[config.mk]
export PLATFORM = ihp-sg13g2
export DESIGN_NAME = pcie_tl_requester
export DESIGN_NICKNAME = d
export VERILOG_FILES = /design/src/rtl/pcie_tl_requester.sv
export SDC_FILE = /design/constraint.sdc
export NUM_CORES = 1
export LEC_CHECK = 0
export BUFFER_PORTS_ARGS = -buffer_cell sg13g2_buf_2
export CORE_AREA = 22 22 444 447
export DETAILED_ROUTE_END_ITERATION = 8
export DIE_AREA = 0 0 466 469
export GPL_ROUTABILITY_DRIVEN = 0
export PLACE_DENSITY = 0.62
export REMOVE_ABC_BUFFERS = 1
export SLEW_MARGIN = 25
export SYNTH_ARGS = -nofsm -noshare
export SYNTH_HDL_FRONTEND = slang
export SYNTH_SLANG_ARGS = --single-unit
[constraint.sdc]
create_clock -name clk -period 2.01 [get_ports clk]
set_clock_uncertainty 0.1 [all_clocks]
set_input_delay 0.3015 -clock clk [delete_from_list [all_inputs] [get_ports clk]]
set_output_delay 0.3015 -clock clk [all_outputs]
set_load 0.005 [all_outputs]
[src/rtl/pcie_tl_requester.sv]
// Root-complex transaction-layer requester: single-beat MRd/MWr TLP generation,
// per-tag read tracking, CplD matching and per-tag completion timeout.
module pcie_tl_requester #(
    parameter int          ADDR_WIDTH       = 64,
    parameter int          DATA_WIDTH       = 256,
    parameter int          TLP_HEADER_WIDTH = 128,
    parameter int          NUM_TAGS         = 8,
    parameter int          TIMEOUT_CYCLES   = 1024,
    parameter logic [15:0] REQ_ID           = 16'h0100
) (
    input  logic                            clk,
    input  logic                            rst_n,
    input  logic                            cmd_valid,
    output logic                            cmd_ready,
    input  logic                            cmd_write,
    input  logic [ADDR_WIDTH-1:0]           cmd_addr,
    input  logic [DATA_WIDTH-1:0]           cmd_data,
    output logic                            tx_valid,
    output logic [TLP_HEADER_WIDTH-1:0]     tx_header,
    output logic [DATA_WIDTH-1:0]           tx_data,
    output logic                            tx_sop,
    output logic                            tx_eop,
    input  logic                            tx_ready,
    input  logic                            rx_valid,
    input  logic [TLP_HEADER_WIDTH-1:0]     rx_header,
    input  logic [DATA_WIDTH-1:0]           rx_data,
    input  logic                            rx_sop,
    input  logic                            rx_eop,
    output logic                            rsp_valid,
    output logic [9:0]                      rsp_tag,
    output logic [DATA_WIDTH-1:0]           rsp_data,
    output logic [1:0]                      rsp_status,
    output logic                            err_unexp_cpl,
    output logic [$clog2(NUM_TAGS+1)-1:0]   outstanding
);

    localparam int TW  = (NUM_TAGS > 1) ? $clog2(NUM_TAGS) : 1;
    localparam int CW  = $clog2(NUM_TAGS + 1);
    localparam int TMW = (TIMEOUT_CYCLES > 1) ? $clog2(TIMEOUT_CYCLES) : 1;
    localparam logic [TMW-1:0] TMAX = TMW'(TIMEOUT_CYCLES - 1);

    // state | meaning
    // IDLE  | ready for a command
    // SEND  | TLP presented on tx, waiting for tx_ready
    typedef enum logic {IDLE, SEND} state_e;

    state_e                        state_q;
    logic                          tx_valid_q;
    logic [TLP_HEADER_WIDTH-1:0]   tx_header_q;
    logic [DATA_WIDTH-1:0]         tx_data_q;

    logic [NUM_TAGS-1:0]           busy_q, busy_d;
    logic [TMW-1:0]                timer_q [NUM_TAGS];
    logic [TMW-1:0]                timer_d [NUM_TAGS];
    logic [CW-1:0]                 outstanding_q, outstanding_d;
    logic                          rsp_valid_q, rsp_valid_d;
    logic [9:0]                    rsp_tag_q, rsp_tag_d;
    logic [DATA_WIDTH-1:0]         rsp_data_q, rsp_data_d;
    logic [1:0]                    rsp_status_q, rsp_status_d;
    logic                          err_unexp_q, err_unexp_d;

    logic                          free_found, exp_found;
    logic [TW-1:0]                 free_idx, exp_idx;
    logic [9:0]                    rx_tag;
    logic [TW-1:0]                 rx_tag_idx;
    logic                          rx_is_cpld, cpl_hit;
    logic                          cmd_acc, rd_alloc, freed;
    logic                          unused_rx;

    function automatic logic [TLP_HEADER_WIDTH-1:0] build_hdr(input logic wr,
                                                              input logic [TW-1:0] tag,
                                                              input logic [ADDR_WIDTH-1:0] addr);
        logic [TLP_HEADER_WIDTH-1:0] h;
        h            = '0;
        h[127:125]   = wr ? 3'b010 : 3'b000;
        h[107:98]    = 10'd8;
        h[97:82]     = REQ_ID;
        h[79:72]     = wr ? 8'd0 : 8'(tag);
        h[71:64]     = 8'hFF;
        h[63:0]      = 64'(addr);
        return h;
    endfunction

    // Lowest free tag and lowest expired tag, both from the registered table.
    always_comb begin
        free_found = 1'b0;
        free_idx   = '0;
        exp_found  = 1'b0;
        exp_idx    = '0;
        for (int i = NUM_TAGS - 1; i >= 0; i--) begin
            if (!busy_q[i]) begin
                free_found = 1'b1;
                free_idx   = TW'(i);
            end
            if (busy_q[i] && timer_q[i] == TMAX) begin
                exp_found = 1'b1;
                exp_idx   = TW'(i);
            end
        end
    end

    assign rx_tag     = {rx_header[81:80], rx_header[79:72]};
    assign rx_tag_idx = rx_tag[TW-1:0];
    assign rx_is_cpld = rx_valid && rx_sop && (rx_header[127:125] == 3'b010) &&
                        (rx_header[124:120] == 5'b01010);
    assign cpl_hit    = rx_is_cpld && (rx_tag < 10'(NUM_TAGS)) && busy_q[rx_tag_idx];
    assign unused_rx  = ^{rx_eop, rx_header};

    assign cmd_ready = rst_n && (state_q == IDLE) && (cmd_write || free_found);
    assign cmd_acc   = cmd_valid && cmd_ready;
    assign rd_alloc  = cmd_acc && !cmd_write;

    // A completion takes the response slot; a pending timeout waits a cycle.
    always_comb begin
        busy_d       = busy_q;
        timer_d      = timer_q;
        rsp_valid_d  = 1'b0;
        rsp_tag_d    = '0;
        rsp_data_d   = '0;
        rsp_status_d = 2'b00;
        freed        = 1'b0;
        err_unexp_d  = rx_is_cpld && !cpl_hit;
        for (int i = 0; i < NUM_TAGS; i++) begin
            if (busy_q[i] && timer_q[i] != TMAX)
                timer_d[i] = timer_q[i] + TMW'(1);
        end
        if (cpl_hit) begin
            busy_d[rx_tag_idx] = 1'b0;
            rsp_valid_d        = 1'b1;
            rsp_tag_d          = rx_tag;
            rsp_data_d         = rx_data;
            rsp_status_d       = rx_header[108] ? 2'b01 : 2'b00;
            freed              = 1'b1;
        end else if (exp_found) begin
            busy_d[exp_idx] = 1'b0;
            rsp_valid_d     = 1'b1;
            rsp_tag_d       = 10'(exp_idx);
            rsp_status_d    = 2'b10;
            freed           = 1'b1;
        end
        if (rd_alloc) begin
            busy_d[free_idx]  = 1'b1;
            timer_d[free_idx] = '0;
        end
        case ({rd_alloc, freed})
            2'b10:   outstanding_d = outstanding_q + CW'(1);
            2'b01:   outstanding_d = outstanding_q - CW'(1);
            default: outstanding_d = outstanding_q;
        endcase
    end

    always_ff @(posedge clk or negedge rst_n) begin
        if (!rst_n) begin
            busy_q        <= '0;
            outstanding_q <= '0;
            rsp_valid_q   <= 1'b0;
            rsp_tag_q     <= '0;
            rsp_data_q    <= '0;
            rsp_status_q  <= 2'b00;
            err_unexp_q   <= 1'b0;
            for (int i = 0; i < NUM_TAGS; i++) timer_q[i] <= '0;
        end else begin
            busy_q        <= busy_d;
            outstanding_q <= outstanding_d;
            rsp_valid_q   <= rsp_valid_d;
            rsp_tag_q     <= rsp_tag_d;
            rsp_data_q    <= rsp_data_d;
            rsp_status_q  <= rsp_status_d;
            err_unexp_q   <= err_unexp_d;
            for (int i = 0; i < NUM_TAGS; i++) timer_q[i] <= timer_d[i];
        end
    end

    always_ff @(posedge clk or negedge rst_n) begin
        if (!rst_n) begin
            state_q     <= IDLE;
            tx_valid_q  <= 1'b0;
            tx_header_q <= '0;
            tx_data_q   <= '0;
        end else begin
            case (state_q)
                IDLE: if (cmd_acc) begin
                    state_q     <= SEND;
                    tx_valid_q  <= 1'b1;
                    tx_header_q <= build_hdr(cmd_write, free_idx, cmd_addr);
                    tx_data_q   <= cmd_write ? cmd_data : '0;
                end
                SEND: if (tx_ready) begin
                    state_q     <= IDLE;
                    tx_valid_q  <= 1'b0;
                    tx_header_q <= '0;
                    tx_data_q   <= '0;
                end
            endcase
        end
    end

    assign tx_valid      = tx_valid_q;
    assign tx_header     = tx_header_q;
    assign tx_data       = tx_data_q;
    assign tx_sop        = tx_valid_q;
    assign tx_eop        = tx_valid_q;
    assign rsp_valid     = rsp_valid_q;
    assign rsp_tag       = rsp_tag_q;
    assign rsp_data      = rsp_data_q;
    assign rsp_status    = rsp_status_q;
    assign err_unexp_cpl = err_unexp_q;
    assign outstanding   = outstanding_q;

endmodule

---- Word-level counts from Yosys, hierarchy flattened ----
Cells that the tools add are included.
W data, S select, Z words.
storage, ports and cells
  register bits ........................... 748
  bits of input ports ..................... 712
cells by class
  add/subtract/negate cells ............... 10
  magnitude comparators ................... 9
  eq/ne operators ......................... 22
  mux-type cells .......................... 78
  bitwise gates (word level) .............. 9
  reduce and logical (&&, ||, !) cells .... 35
operator list
  cell                     count
  $mux W256                4
  $pmux W256 S2            1
  $mux W128                2
  $pmux W128 S2            1
  $mux W10                 10
  $add A10 B1 Y10 const B  8
  $and A80 B80 Y80         1
  $eq A10 B10 Y1 const B   8
  $mux W80                 1
  $ne A10 B10 Y1 const B   8
  $not A80 Y80             1
  $mux W3                  18
  $demux W10 S3            1
  $logic_and A1 B1 Y1      30
  $mux W1                  27
  $mux W8                  3
  $and A8 B8 Y8            2
  $not A8 Y8               2
  $lt A3 B4 Y1 const B     3
  $lt A10 B4 Y1 const B    1
  $demux W1 S3             3
  $ge A3 B1 Y1 const B     3
  $or A8 B8 Y8             1
  $pmux W4 S2              1
  18 further kinds         23

---- Longest topological paths before layout ----
Gate-level depths: netlist (run 1).
  depth after elaboration ................. 20
  mapped depth ............................ 10
  gate-level depth less buffers ........... 6

---- Worst setup path after synthesis (run 1) ----
OpenSTA, ideal clock, no wires.
  path kind ............................... input to register
  from .................................... input rx_header[73]
  to ...................................... register outstanding_q[2], in the netlist outstanding[2]
  setup time .............................. 123 ps
  data arrival time ....................... 1,318 ps
  data required time ...................... 1,787 ps
  path slack .............................. 469 ps
  cell stages on the path ................. 8
  buffers on the path ..................... 2
  cells stage by stage .................... buf_4 -> mux2_1 -> mux4_1 -> and4_1 -> buf_4 -> nor4_1 -> a22oi_1 -> xnor2_1
on the way
  cells in the longest elaborated chain, start to end .. 6
  elaborated cells on any way between the ends .. 10
  classes of those cells .................. 1 x order compare; 2 x eq/ne; 4 x mux; 3 x reduce/logical
RTL lines
  what                                                      line  source
  start: declaration                                        25    input logic [TLP_HEADER_WIDTH-1:0] rx_header,
  $lt A10 B4 Y1 / $bmux W1 S3 (equally long branches)       106   assign cpl_hit = rx_is_cpld && (rx_tag < 10'(NUM_TAGS)) && busy_q[rx_tag_idx];
  $logic_and A1 B1 Y1 / $mux W1 (equally long branches)     106
  $logic_and A1 B1 Y1 (*)                                   106
  $mux W1 (*)                                               127   if (cpl_hit) begin
  $eq A2 B1 Y1 / $eq A2 B2 Y1 (equally long branches)       145   case ({rd_alloc, freed})
  $pmux W4 S2 / $reduce_bool A2 Y1 (equally long branches)  --
  end signal: assignment                                    164   outstanding_q <= outstanding_d;
  end: declaration                                          55    logic [CW-1:0] outstanding_q, outstanding_d;
Mark *: on every way between the ends. The rest lies on a longest branch, timed or not. The select of a mux whose other input is x is not followed.
A chain may end at the register's enable or synchronous reset.

---- Worst setup path in the final report (run 1) ----
  from .................................... register busy_q[4]
  to ...................................... register tx_header_q[24], in the netlist tx_header[24]
on the way
  cells in the longest elaborated chain, start to end .. 10
RTL lines
  what                                line  source
  start: declaration                  52    logic [NUM_TAGS-1:0] busy_q, busy_d;
  start signal: assignment            163   busy_q <= busy_d;
  $mux W1 (5 in series)               91    if (!busy_q[i]) begin
  $logic_or A1 B1 Y1                  109   assign cmd_ready = rst_n && (state_q == IDLE) && (cmd_write || free_found);
  $logic_and A1 B1 Y1                 109
  $logic_and A1 B1 Y1                 110   assign cmd_acc = cmd_valid && cmd_ready;
  $ne A2 B2 Y1 (no source line)       --
  $reduce_and A2 Y1 (no source line)  --
  end signal: assignment              185   tx_header_q <= build_hdr(cmd_write, free_idx, cmd_addr);
  end: declaration                    49    logic [TLP_HEADER_WIDTH-1:0] tx_header_q;
No other way between the ends.

==> impl_metrics.csv, run 1 <==
group,metric,value,unit
grt,grt_max_degree,17,
clock_network,clock-sinks,681,
critical_path,start_kind,"flip-flop",
synth,synth_compound_area_frac,0.0855,
synth,synth_simple_gate_area_share,0.112,
synth,ys_warn_count,1,
clock_network,clk_pin_slew,30,ps
floorplan,rows,112,
clock_network,clock_latency,350,ps
routing,metal2Wirelength,102000,um
clock_network,cts_made_buffers,103,
routing,routedWlPerCell,45.8,um
power,power.total,38400,uW
place,post-place-cells,3660,
clock_network,cts-root-buf,"buf_16",
floorplan,coreArea,0.179,sq mm
critical_path,crit_slowest_cell,"nand4_1",
routing,metal4_length,12400,um
synth,avgSynthCellArea,21.2,sq um
synth,synthCells,2264,
finish,areaGrowthSynthToFinish,55.5,%
critical_path,end_kind,"flip-flop",
timing,finalHoldViolCount,0,
timing,drv_slew,0,
timing,period_needed,1920,ps
finish,final_cell_mix,"1246 x buf_2, 681 x dfrbpq_1, 576 x dlygate4sd3_1",
routing,drc,0,
routing,highest_layer,"Metal5",
power,ir_drop,0.0115,V
grt,overflow,0,
timing,fmax,521,MHz
worst_hold_path,hold_class,"in -> reg",
routing,drt-pass1-iter-count,5,
critical_path,arrival,2060,ps
place,pre_cts_ws,27.7,ps
finish,nets,5057,
grt,grtUsageTotal,0.114,
critical_path,crit_required,2150,ps
finish,stdcell_count,4357,
timing,holdWs,69.7,ps
routing,ant_nets,0,
finish,nFillCells,10300,
synth,ys_seq_area_frac,0.695,
critical_path,crit_type,"reg -> reg",
finish,fin_util,0.418,
place,portBuffers,1206,
floorplan,floorplan.initialDensity,0.269,
timing,setup_ws,92.0,ps
synth,synth_comb_area_leader,"simple AND/OR/NAND/NOR gates",
timing,drv_fanout,1,
routing,vias,25900,
floorplan,io_pins,1374,
timing,rsz0062_at_grt,"no",
synth,ys_types,37,
grt,grt_pass1_wl,264000,um
finish,layout-drive-gt1-share,0.323,
clock_network,cts_max_path_buffers,3,
place,hpwl,158000,um
timing,max_slew_margin,0.859,
run_status,violations,"max-fanout violations",
grt,antenna_found_initial,7,
power,p_per_area,515,mW/mm^2
synth,muxShareOfSynthArea,0.00268,
run_status,status,"finished with violations",
floorplan,nWellTaps,0,
synth,synth.cell_area,0.0480,sq mm
floorplan,die_height,469,um
critical_path,slowest_delay,260,ps
routing,totalWireLength,200000,um
routing,drtIter0Drc,1805,
critical_path,r2r_slack,90,ps
synth,synth-xor-area-share,0.0196,
run,maxCapViolations,0,
power,power_leakage,7.21,uW
finish,final_common_cell,"buf_2",
critical_path,cp_max_fo,8,
timing,worst_pin_slew,354,ps
timing,fin_crit_sh,0.954,
clock_network,htreeDepth,4,
timing,setup_viol,0,
routing,dr_wl_metal3,84400,um
grt,grt_pass1_vias,26000,
routing,via_per_inst,5.95,
synth,ys_ff_latch,681,
floorplan,dieArea,0.219,sq mm
clock_network,tritoncts,"done",
floorplan,fp.dieW,466,um
critical_path,crit_chain,"nand4_1 -> nor3_2 -> nor3_2 -> nor2b_2 -> buf_8 -> buf_8 -> buf_2 -> buf_1 -> buf_1 -> a22oi_1 -> inv_1",
==> cell usage after synthesis <==
master / number / area share
and2_1: 270 / 0.051
nand3b_1: 6 / 0.0016
nand2b_1: 13 / 0.0025
or2_2: 1 / 0.00023
nor3_1: 14 / 0.0026
xor2_1: 40 / 0.012
or4_2: 1 / 0.00034
nor4_2: 9 / 0.0041
nand4_1: 30 / 0.0068
a221oi_1: 4 / 0.0012
nor4_1: 11 / 0.0025
buf_8: 33 / 0.016
a21o_1: 11 / 0.0029
and4_1: 10 / 0.0030
nor2_1: 85 / 0.013
buf_1: 122 / 0.018
buf_2: 41 / 0.0077
or3_1: 1 / 0.00026
nand3_1: 34 / 0.0064
nor3_2: 4 / 0.0014
or4_1: 9 / 0.0027
nor2_2: 3 / 0.00068
tielo: 1 / 0.00015
or2_1: 4 / 0.00076
nor2b_1: 3 / 0.00057
and3_1: 11 / 0.0029
nor2b_2: 2 / 0.00053
xnor2_1: 25 / 0.0076
a22oi_1: 322 / 0.073
mux4_1: 1 / 0.00079
buf_4: 14 / 0.0042
mux2_1: 5 / 0.0019
a21oi_1: 19 / 0.0036
dfrbpq_1: 681 / 0.69
o21ai_1: 27 / 0.0051
nand2_1: 52 / 0.0079
inv_1: 345 / 0.039
==> kinds of logic after synthesis <==
group / Yosys count
flip-flops: 681
AND/OR/NAND/NOR: 573
buffers and inverters: 555
AO/OA/AOI/OAI: 383
XOR/XNOR: 65
multiplexers: 6
other: 1
==> layer usage <==
| layer | track usage | up-vias |
|---|---|---|
| Metal1 | - | 12100 |
| Metal2 | 0.282 | 12700 |
| Metal3 | 0.174 | 1138 |
| Metal4 | 0.0104 | 33 |
| Metal5 | 0.000217 | - |
==> power by group <==
group / switching [uW] / internal [uW]
combinational: 2500 / 2380
clock: 4370 / 8230
sequential: 731 / 20200
==> flip-flops by register name (all words and copies together) (netlist names) <==
| register | count |
|---|---|
| busy_q | 8 |
| err_unexp_cpl | 1 |
| outstanding | 4 |
| rsp_data | 256 |
| rsp_status | 2 |
| rsp_tag | 3 |
| rsp_valid | 1 |
| state_q | 1 |
| timer_q | 80 |
| tx_data | 256 |
| tx_header | 69 |
==> critical path: cells and delay by family, from the launching register on <==
kind	cells	cell delay [ps]
buf+inv	6	750
simple gates	4	570
flops	1	240
compound gates	1	150
==> area by class of cell <==
class / count / area [sq um] / share of cell area
antenna: 2 / 10.9 / 0.000146
clock buffer: 114 / 5170 / 0.0692
clock inverter: 1 / 7.26 / 0.0000971
inverter: 345 / 1880 / 0.0251
multi-input combinational: 1027 / 10600 / 0.141
sequential: 681 / 33400 / 0.447
tie: 57 / 414 / 0.00554
timing repair buffer: 2130 / 23300 / 0.312
==> what timing repair did <==
| item | in CTS | in global routing |
|---|---|---|
| hold endpoints to repair | 573 | 2 |
| hold buffers | 574 | 2 |
| endpoints found under the setup margin | 0 | 45 |
| gates resized for setup | 0 | 1 |
| setup buffers | 0 | 4 |
==> path summary, 6_finish.rpt <==
path	start	end	depth (start not counted)
setup / recovery	busy_q[4]$_DFF_PN0_	tx_header[24]$_DFFE_PN0P_	11
hold / removal	tx_ready	state_q$_DFF_PN0_	3
setup reg to reg	busy_q[4]$_DFF_PN0_	tx_header[24]$_DFFE_PN0P_	11
hold reg to reg	outstanding[3]$_DFFE_PN0P_	outstanding[3]$_DFFE_PN0P_	1
max in group asynchronous	rst_n	tx_data[127]$_DFFE_PN0P_	7
min in group asynchronous	rst_n	tx_data[25]$_DFFE_PN0P_	3
==> through the flow <==
stage	setup TNS (ps)	instance area, sq um
after floorplan	-1528780	46200
after global placement	0	60000
after detailed placement	0	60100
after CTS	0	74600
after global routing	0	74700
final	0	74700
(Power assumes the default switching activity.)
==> inputs of run 2 (changes only) <==
CORE_AREA = 22 22 453 456   (was 22 22 444 447)
DIE_AREA = 0 0 475 478   (was 0 0 466 469)
PLACE_DENSITY = 0.6   (was 0.62)
SLEW_MARGIN = not set   (was 25)
==> impl_metrics.csv, run 2 (synthesized netlist as in run 1, its figures left out) <==
group,metric,value,unit
run_status,status,"finished with violations",
run_status,violations,"max-fanout violations",
routing,ant_nets,0,
worst_hold_path,hold_class,"in -> reg",
critical_path,worstReg2RegEnd,"rsp_data[86]$_DFF_PN0_",
power,p_per_area,514,mW/mm^2
finish,stdcell_count,4353,
place,portBuffers,1206,
routing,vias,25900,
finish,areaGrowthSynthToFinish,55.7,%
grt,grt_max_degree,17,
finish,nets,5049,
place,post-place-cells,3651,
floorplan,dieArea,0.227,sq mm
timing,finalHoldViolCount,0,
finish,layout-drive-gt1-share,0.326,
clock_network,cts_made_buffers,103,
critical_path,crit_chain,"dlygate4sd3_1 -> buf_2 -> nor4_2 -> and4_2 -> buf_8 -> buf_1 -> buf_8 -> buf_1 -> buf_1 -> and2_1",
critical_path,start_kind,"input pin",
finish,nFillCells,10900,
power,switchingPower,7580,uW
routing,via_per_inst,5.95,
clock_network,clk_pin_slew,20,ps
floorplan,floorplan.initialDensity,0.259,
timing,max_slew_margin,0.822,
critical_path,cp_max_fo,8,
timing,fin_crit_sh,0.972,
timing,finalSetupTns,0,ps
power,p_comb_frac,0.127,
critical_path,crit_slowest_cell,"dlygate4sd3_1",
critical_path,r2r_slack,70,ps
critical_path,rr_startpoint,"busy_q[3]$_DFF_PN0_",
floorplan,fp.dieW,475,um
finish,final_common_cell,"buf_2",
routing,totalWireLength,204000,um
finish,fin_util,0.403,
worst_hold_path,hold_depth,4,
routing,drtIter0Drc,1809,
worst_hold_path,hold_end,"tx_header[101]$_DFFE_PN0P_",
timing,period_needed,1950,ps
critical_path,crit_type,"in -> reg",
floorplan,coreArea,0.186,sq mm
worst_hold_path,min_from,"cmd_valid",
routing,routedWlPerCell,46.8,um
power,ir_drop,0.00980,V
finish,final_cell_mix,"1251 x buf_2, 681 x dfrbpq_1, 579 x dlygate4sd3_1",
floorplan,rows,114,
critical_path,end_kind,"flip-flop",
critical_path,slowest_delay,360,ps
grt,antenna_found_initial,10,
grt,grt_pass1_vias,26100,
timing,drv_fanout,1,
grt,overflow,0,
power,clkPwrFrac,0.327,
power,power_leakage,7.63,uW
timing,fmax,512,MHz
power,power.share.sequential,0.546,
critical_path,crit_required,2150,ps
timing,worst_pin_slew,446,ps
place,hpwl,164000,um
run,maxCapViolations,0,
floorplan,io_pins,1374,
power,intPower,30800,uW
critical_path,arrival,2100,ps
timing,setup_viol,0,
timing,rsz0062_at_grt,"no",
critical_path,cpMostUsedCell,"buf_1",
routing,drt-pass1-iter-count,5,
clock_network,tritoncts,"done",
timing,drv_slew,0,
clock_network,htreeDepth,4,
clock_network,cts-root-buf,"buf_16",
power,swShare,0.197,
clock_network,clock-sinks,681,
floorplan,nWellTaps,0,
critical_path,ff2ff_path_depth,10,
clock_network,clock_latency,370,ps
grt,grtUsageTotal,0.112,
grt,grt_pass1_wl,267000,um
floorplan,die_height,478,um
routing,drc,0,
clock_network,cts_max_path_buffers,3,
## run 2: changes by cell type in the layout (fill, tap and decap cells not counted), sizes merged
cell,previous run,this run
antennanp,2,6
buf,1668,1657
dlygate4sd3,576,579
## run 2: worst max path at each step
stage	startpoint	end	slack, ps	depth (start not counted)
global placement	busy_q[1]$_DFF_PN0_	tx_data[11]$_DFFE_PN0P_	90	10
finish	rx_header[120]	rsp_data[86]$_DFF_PN0_	60	10
global route	busy_q[4]$_DFF_PN0_	tx_header[57]$_DFFE_PN0P_	5	9
floorplan	rst_n	tx_header[126]$_DFFE_PN0P_	-3890	3
detailed placement	rx_header[76]	rsp_data[116]$_DFF_PN0_	-150	10
CTS	busy_q[3]$_DFF_PN0_	rsp_data[116]$_DFF_PN0_	40	10
## run 2: power groups by stage
stage          clock (uW)  combinational (uW)  sequential (uW)
3_3_place_gp            0                3990            21100
2_1_floorplan           0                1770            21000
4_1_cts             12600                4830            21000
6_report            12600                4860            21000
3_5_place_dp            0                4050            21100
5_1_grt             13100                5320            21100
## run 2: cell type report
type | instances | area (sq um) | share of cell area
clock buffer | 114 | 5170 | 0.0691
antenna | 6 | 32.7 | 0.000437
inverter | 345 | 1880 | 0.0251
clock inverter | 1 | 5.44 | 0.0000728
tie | 57 | 414 | 0.00553
multi-input combinational | 1027 | 10600 | 0.141
timing repair buffer | 2122 | 23400 | 0.312
sequential | 681 | 33400 | 0.446
## run 2: what timing repair did
item,4_1_cts,5_1_grt
hold buffers,578,1
setup buffers,0,2
endpoints found under the hold margin,577,1
endpoints found under the setup margin,0,67
gates resized for setup,0,13
## run 2: critical path, delay by kind of cell
kind | cells | cell delay (ps)
simple gates | 3 | 640
buf+inv | 7 | 1140
## run 2: metrics by stage
step	hold WS (ps)	total power (uW)	worst slack, ps	instance area, sq um
floorplan	168	22700	-3890	46200
global placement	172	25100	88.1	60000
detailed placement	174	25200	-151	60100
CTS	9.56	38400	40.9	74700
global route	3.89	39600	4.75	74800
finish	131	38400	55.9	74800
## run 2: per-layer routing
layer | global-route usage | up-vias | wire (um)
Metal1 | - | 12100 | -
Metal2 | 0.274 | 12700 | 105000
Metal3 | 0.175 | 1067 | 88100
Metal4 | 0.00928 | 36 | 10700
Metal5 | 0.0000749 | - | 246
==> inputs of run 3 (changes only) <==
clock period = 2.04 ns   (was 2.01 ns; I/O delays follow)
==> impl_metrics.csv, run 3 (synthesized netlist as in run 1, its figures left out) <==
group,metric,value,unit
run_status,status,"finished with violations",
run_status,violations,"max-fanout violations",
routing,drt-pass1-iter-count,5,
finish,final_cell_mix,"1239 x buf_2, 681 x dfrbpq_1, 576 x dlygate4sd3_1",
finish,areaGrowthSynthToFinish,55.2,%
critical_path,rr_startpoint,"busy_q[5]$_DFF_PN0_",
clock_network,clk_pin_slew,30,ps
finish,fin_util,0.402,
critical_path,cpMostUsedCell,"buf_8",
timing,setup_ws,115,ps
clock_network,clock-sinks,681,
finish,final_common_cell,"buf_2",
timing,worst_pin_slew,336,ps
finish,layout-drive-gt1-share,0.323,
grt,grt_pass1_wl,267000,um
place,portBuffers,1206,
routing,vias,25800,
routing,routedWlPerCell,47.0,um
floorplan,fp.dieW,475,um
clock_network,cts-root-buf,"buf_16",
clock_network,htreeDepth,4,
critical_path,slowest_delay,260,ps
critical_path,end_kind,"flip-flop",
critical_path,arrival,2060,ps
floorplan,die_height,478,um
timing,drv_fanout,1,
timing,setup_viol,0,
timing,fin_crit_sh,0.944,
critical_path,crit_required,2180,ps
place,dpl_cell_area,0.0599,sq mm
place,hpwl,164000,um
power,clkPwrFrac,0.327,
floorplan,nWellTaps,0,
worst_hold_path,min_from,"cmd_data[117]",
critical_path,crit_slowest_cell,"nand4_1",
critical_path,critPathTopFamily,"buffers and inverters",
power,power_leakage,7.63,uW
clock_network,post_cts_resized,0,
critical_path,start_kind,"flip-flop",
timing,fmax,519,MHz
finish,final_area,0.0746,sq mm
power,swShare,0.198,
timing,finalHoldViolCount,0,
floorplan,io_pins,1374,
clock_network,cts_made_buffers,103,
clock_network,tritoncts,"done",
routing,totalWireLength,204000,um
critical_path,crit_type,"reg -> reg",
grt,antenna_found_initial,12,
routing,ant_nets,0,
place,pre_cts_ws,73.9,ps
power,switchingPower,7480,uW
floorplan,rows,114,
power,power.share.sequential,0.546,
timing,finalSetupTns,0,ps
clock_network,cts_max_path_buffers,3,
timing,max_slew_margin,0.866,
power,intPower,30400,uW
critical_path,crit_buf_inv,6,
floorplan,floorplan.initialDensity,0.259,
floorplan,dieArea,0.227,sq mm
critical_path,crit_chain,"nand4_1 -> nor3_2 -> buf_8 -> nor3_2 -> nor2b_2 -> buf_8 -> buf_8 -> buf_1 -> buf_1 -> a22oi_1 -> inv_1",
timing,rsz0062_at_grt,"no",
routing,drc,0,
clock_network,clock_latency,360,ps
grt,grtUsageTotal,0.112,
finish,nets,5036,
timing,period_needed,1930,ps
grt,grt_max_degree,17,
timing,drv_slew,0,
grt,overflow,0,
routing,via_per_inst,5.94,
floorplan,coreArea,0.186,sq mm
power,ir_drop,0.0160,V
routing,drtIter0Drc,1670,
power,p_comb_frac,0.126,
grt,grt_pass1_vias,26000,
run,maxCapViolations,0,
worst_hold_path,hold_class,"in -> reg",
power,p_per_area,508,mW/mm^2
critical_path,cp_max_fo,8,
critical_path,crit_start,"busy_q[5]$_DFF_PN0_",
[run 3: cell types whose count changed in the layout (fill, tap and decap cells not counted), moves of 3 or more]
| cell | previous run | this run |
|---|---|---|
| buf_8 | 24 | 16 |
| dlygate4sd3_1 | 579 | 576 |
| buf_1 | 261 | 269 |
| buf_2 | 1251 | 1239 |
[run 3: final timing paths]
check	end	slack (ps)	depth (start not counted)
hold / removal	tx_data[117]$_DFFE_PN0P_	80	3
setup reg to reg	tx_data[176]$_DFFE_PN0P_	110	11
hold reg to reg	outstanding[3]$_DFFE_PN0P_	180	1
max in group asynchronous	tx_data[87]$_DFFE_PN0P_	530	6
min in group asynchronous	timer_q[12]$_DFF_PN0_	340	2
setup / recovery	tx_data[176]$_DFFE_PN0P_	110	11
[run 3: worst reg2reg max path: stages (launching register included)]
cell and delay [ps]:
dfrbpq_1 230, nand4_1 260, nor3_2 150, buf_8 110
nor3_2 40, nor2b_2 100, buf_8 130, buf_8 80
buf_1 180, buf_1 220, a22oi_1 140, inv_1 70
[run 3: cell type report]
cell class              instances  area [sq um]
fillers                     10900        111000
multi-input cells            1027         10600
diodes                          7          38.1
flip-flops and latches        681         33400
clock inverters                 1          5.44
tie cells                      57           414
inverters                     345          1880
repair buffers               2109         23100
clock buffers                 114          5170
[run 3: stage by stage]
| stage | instances | hold WS [ps] | total power [uW] |
|---|---|---|---|
| floorplan | 2110 | 168 | 22400 |
| global placement | 3640 | 170 | 24700 |
| detailed placement | 3640 | 175 | 24800 |
| CTS | 4330 | 6.86 | 37900 |
| global route | 4341 | 13.1 | 39000 |
| finish | 4341 | 80.7 | 37800 |
[run 3: layer usage]
metal	vias to the layer above	track usage	part of all wire	wire [um]
Metal1	12100	-	-	-
Metal2	12700	0.275	0.52	105000
Metal3	971	0.173	0.43	88100
Metal4	16	0.00964	0.051	10500
Metal5	-	0.0000749	0.00041	83
[run 3: timing repair]
| item | 4_1_cts | 5_1_grt |
|---|---|---|
| setup buffers | 0 | 3 |
| endpoints found under the setup margin | 0 | 134 |
| hold buffers | 575 | 1 |
| endpoints found under the hold margin | 574 | 1 |
[run 3: power groups by stage]
stage	clock network [uW]	registers, uW	logic (uW)
after floorplan	0	20700	1740
after global placement	0	20800	3940
after detailed placement	0	20800	3980
after CTS	12500	20700	4760
after global routing	12900	20800	5210
final	12400	20700	4780
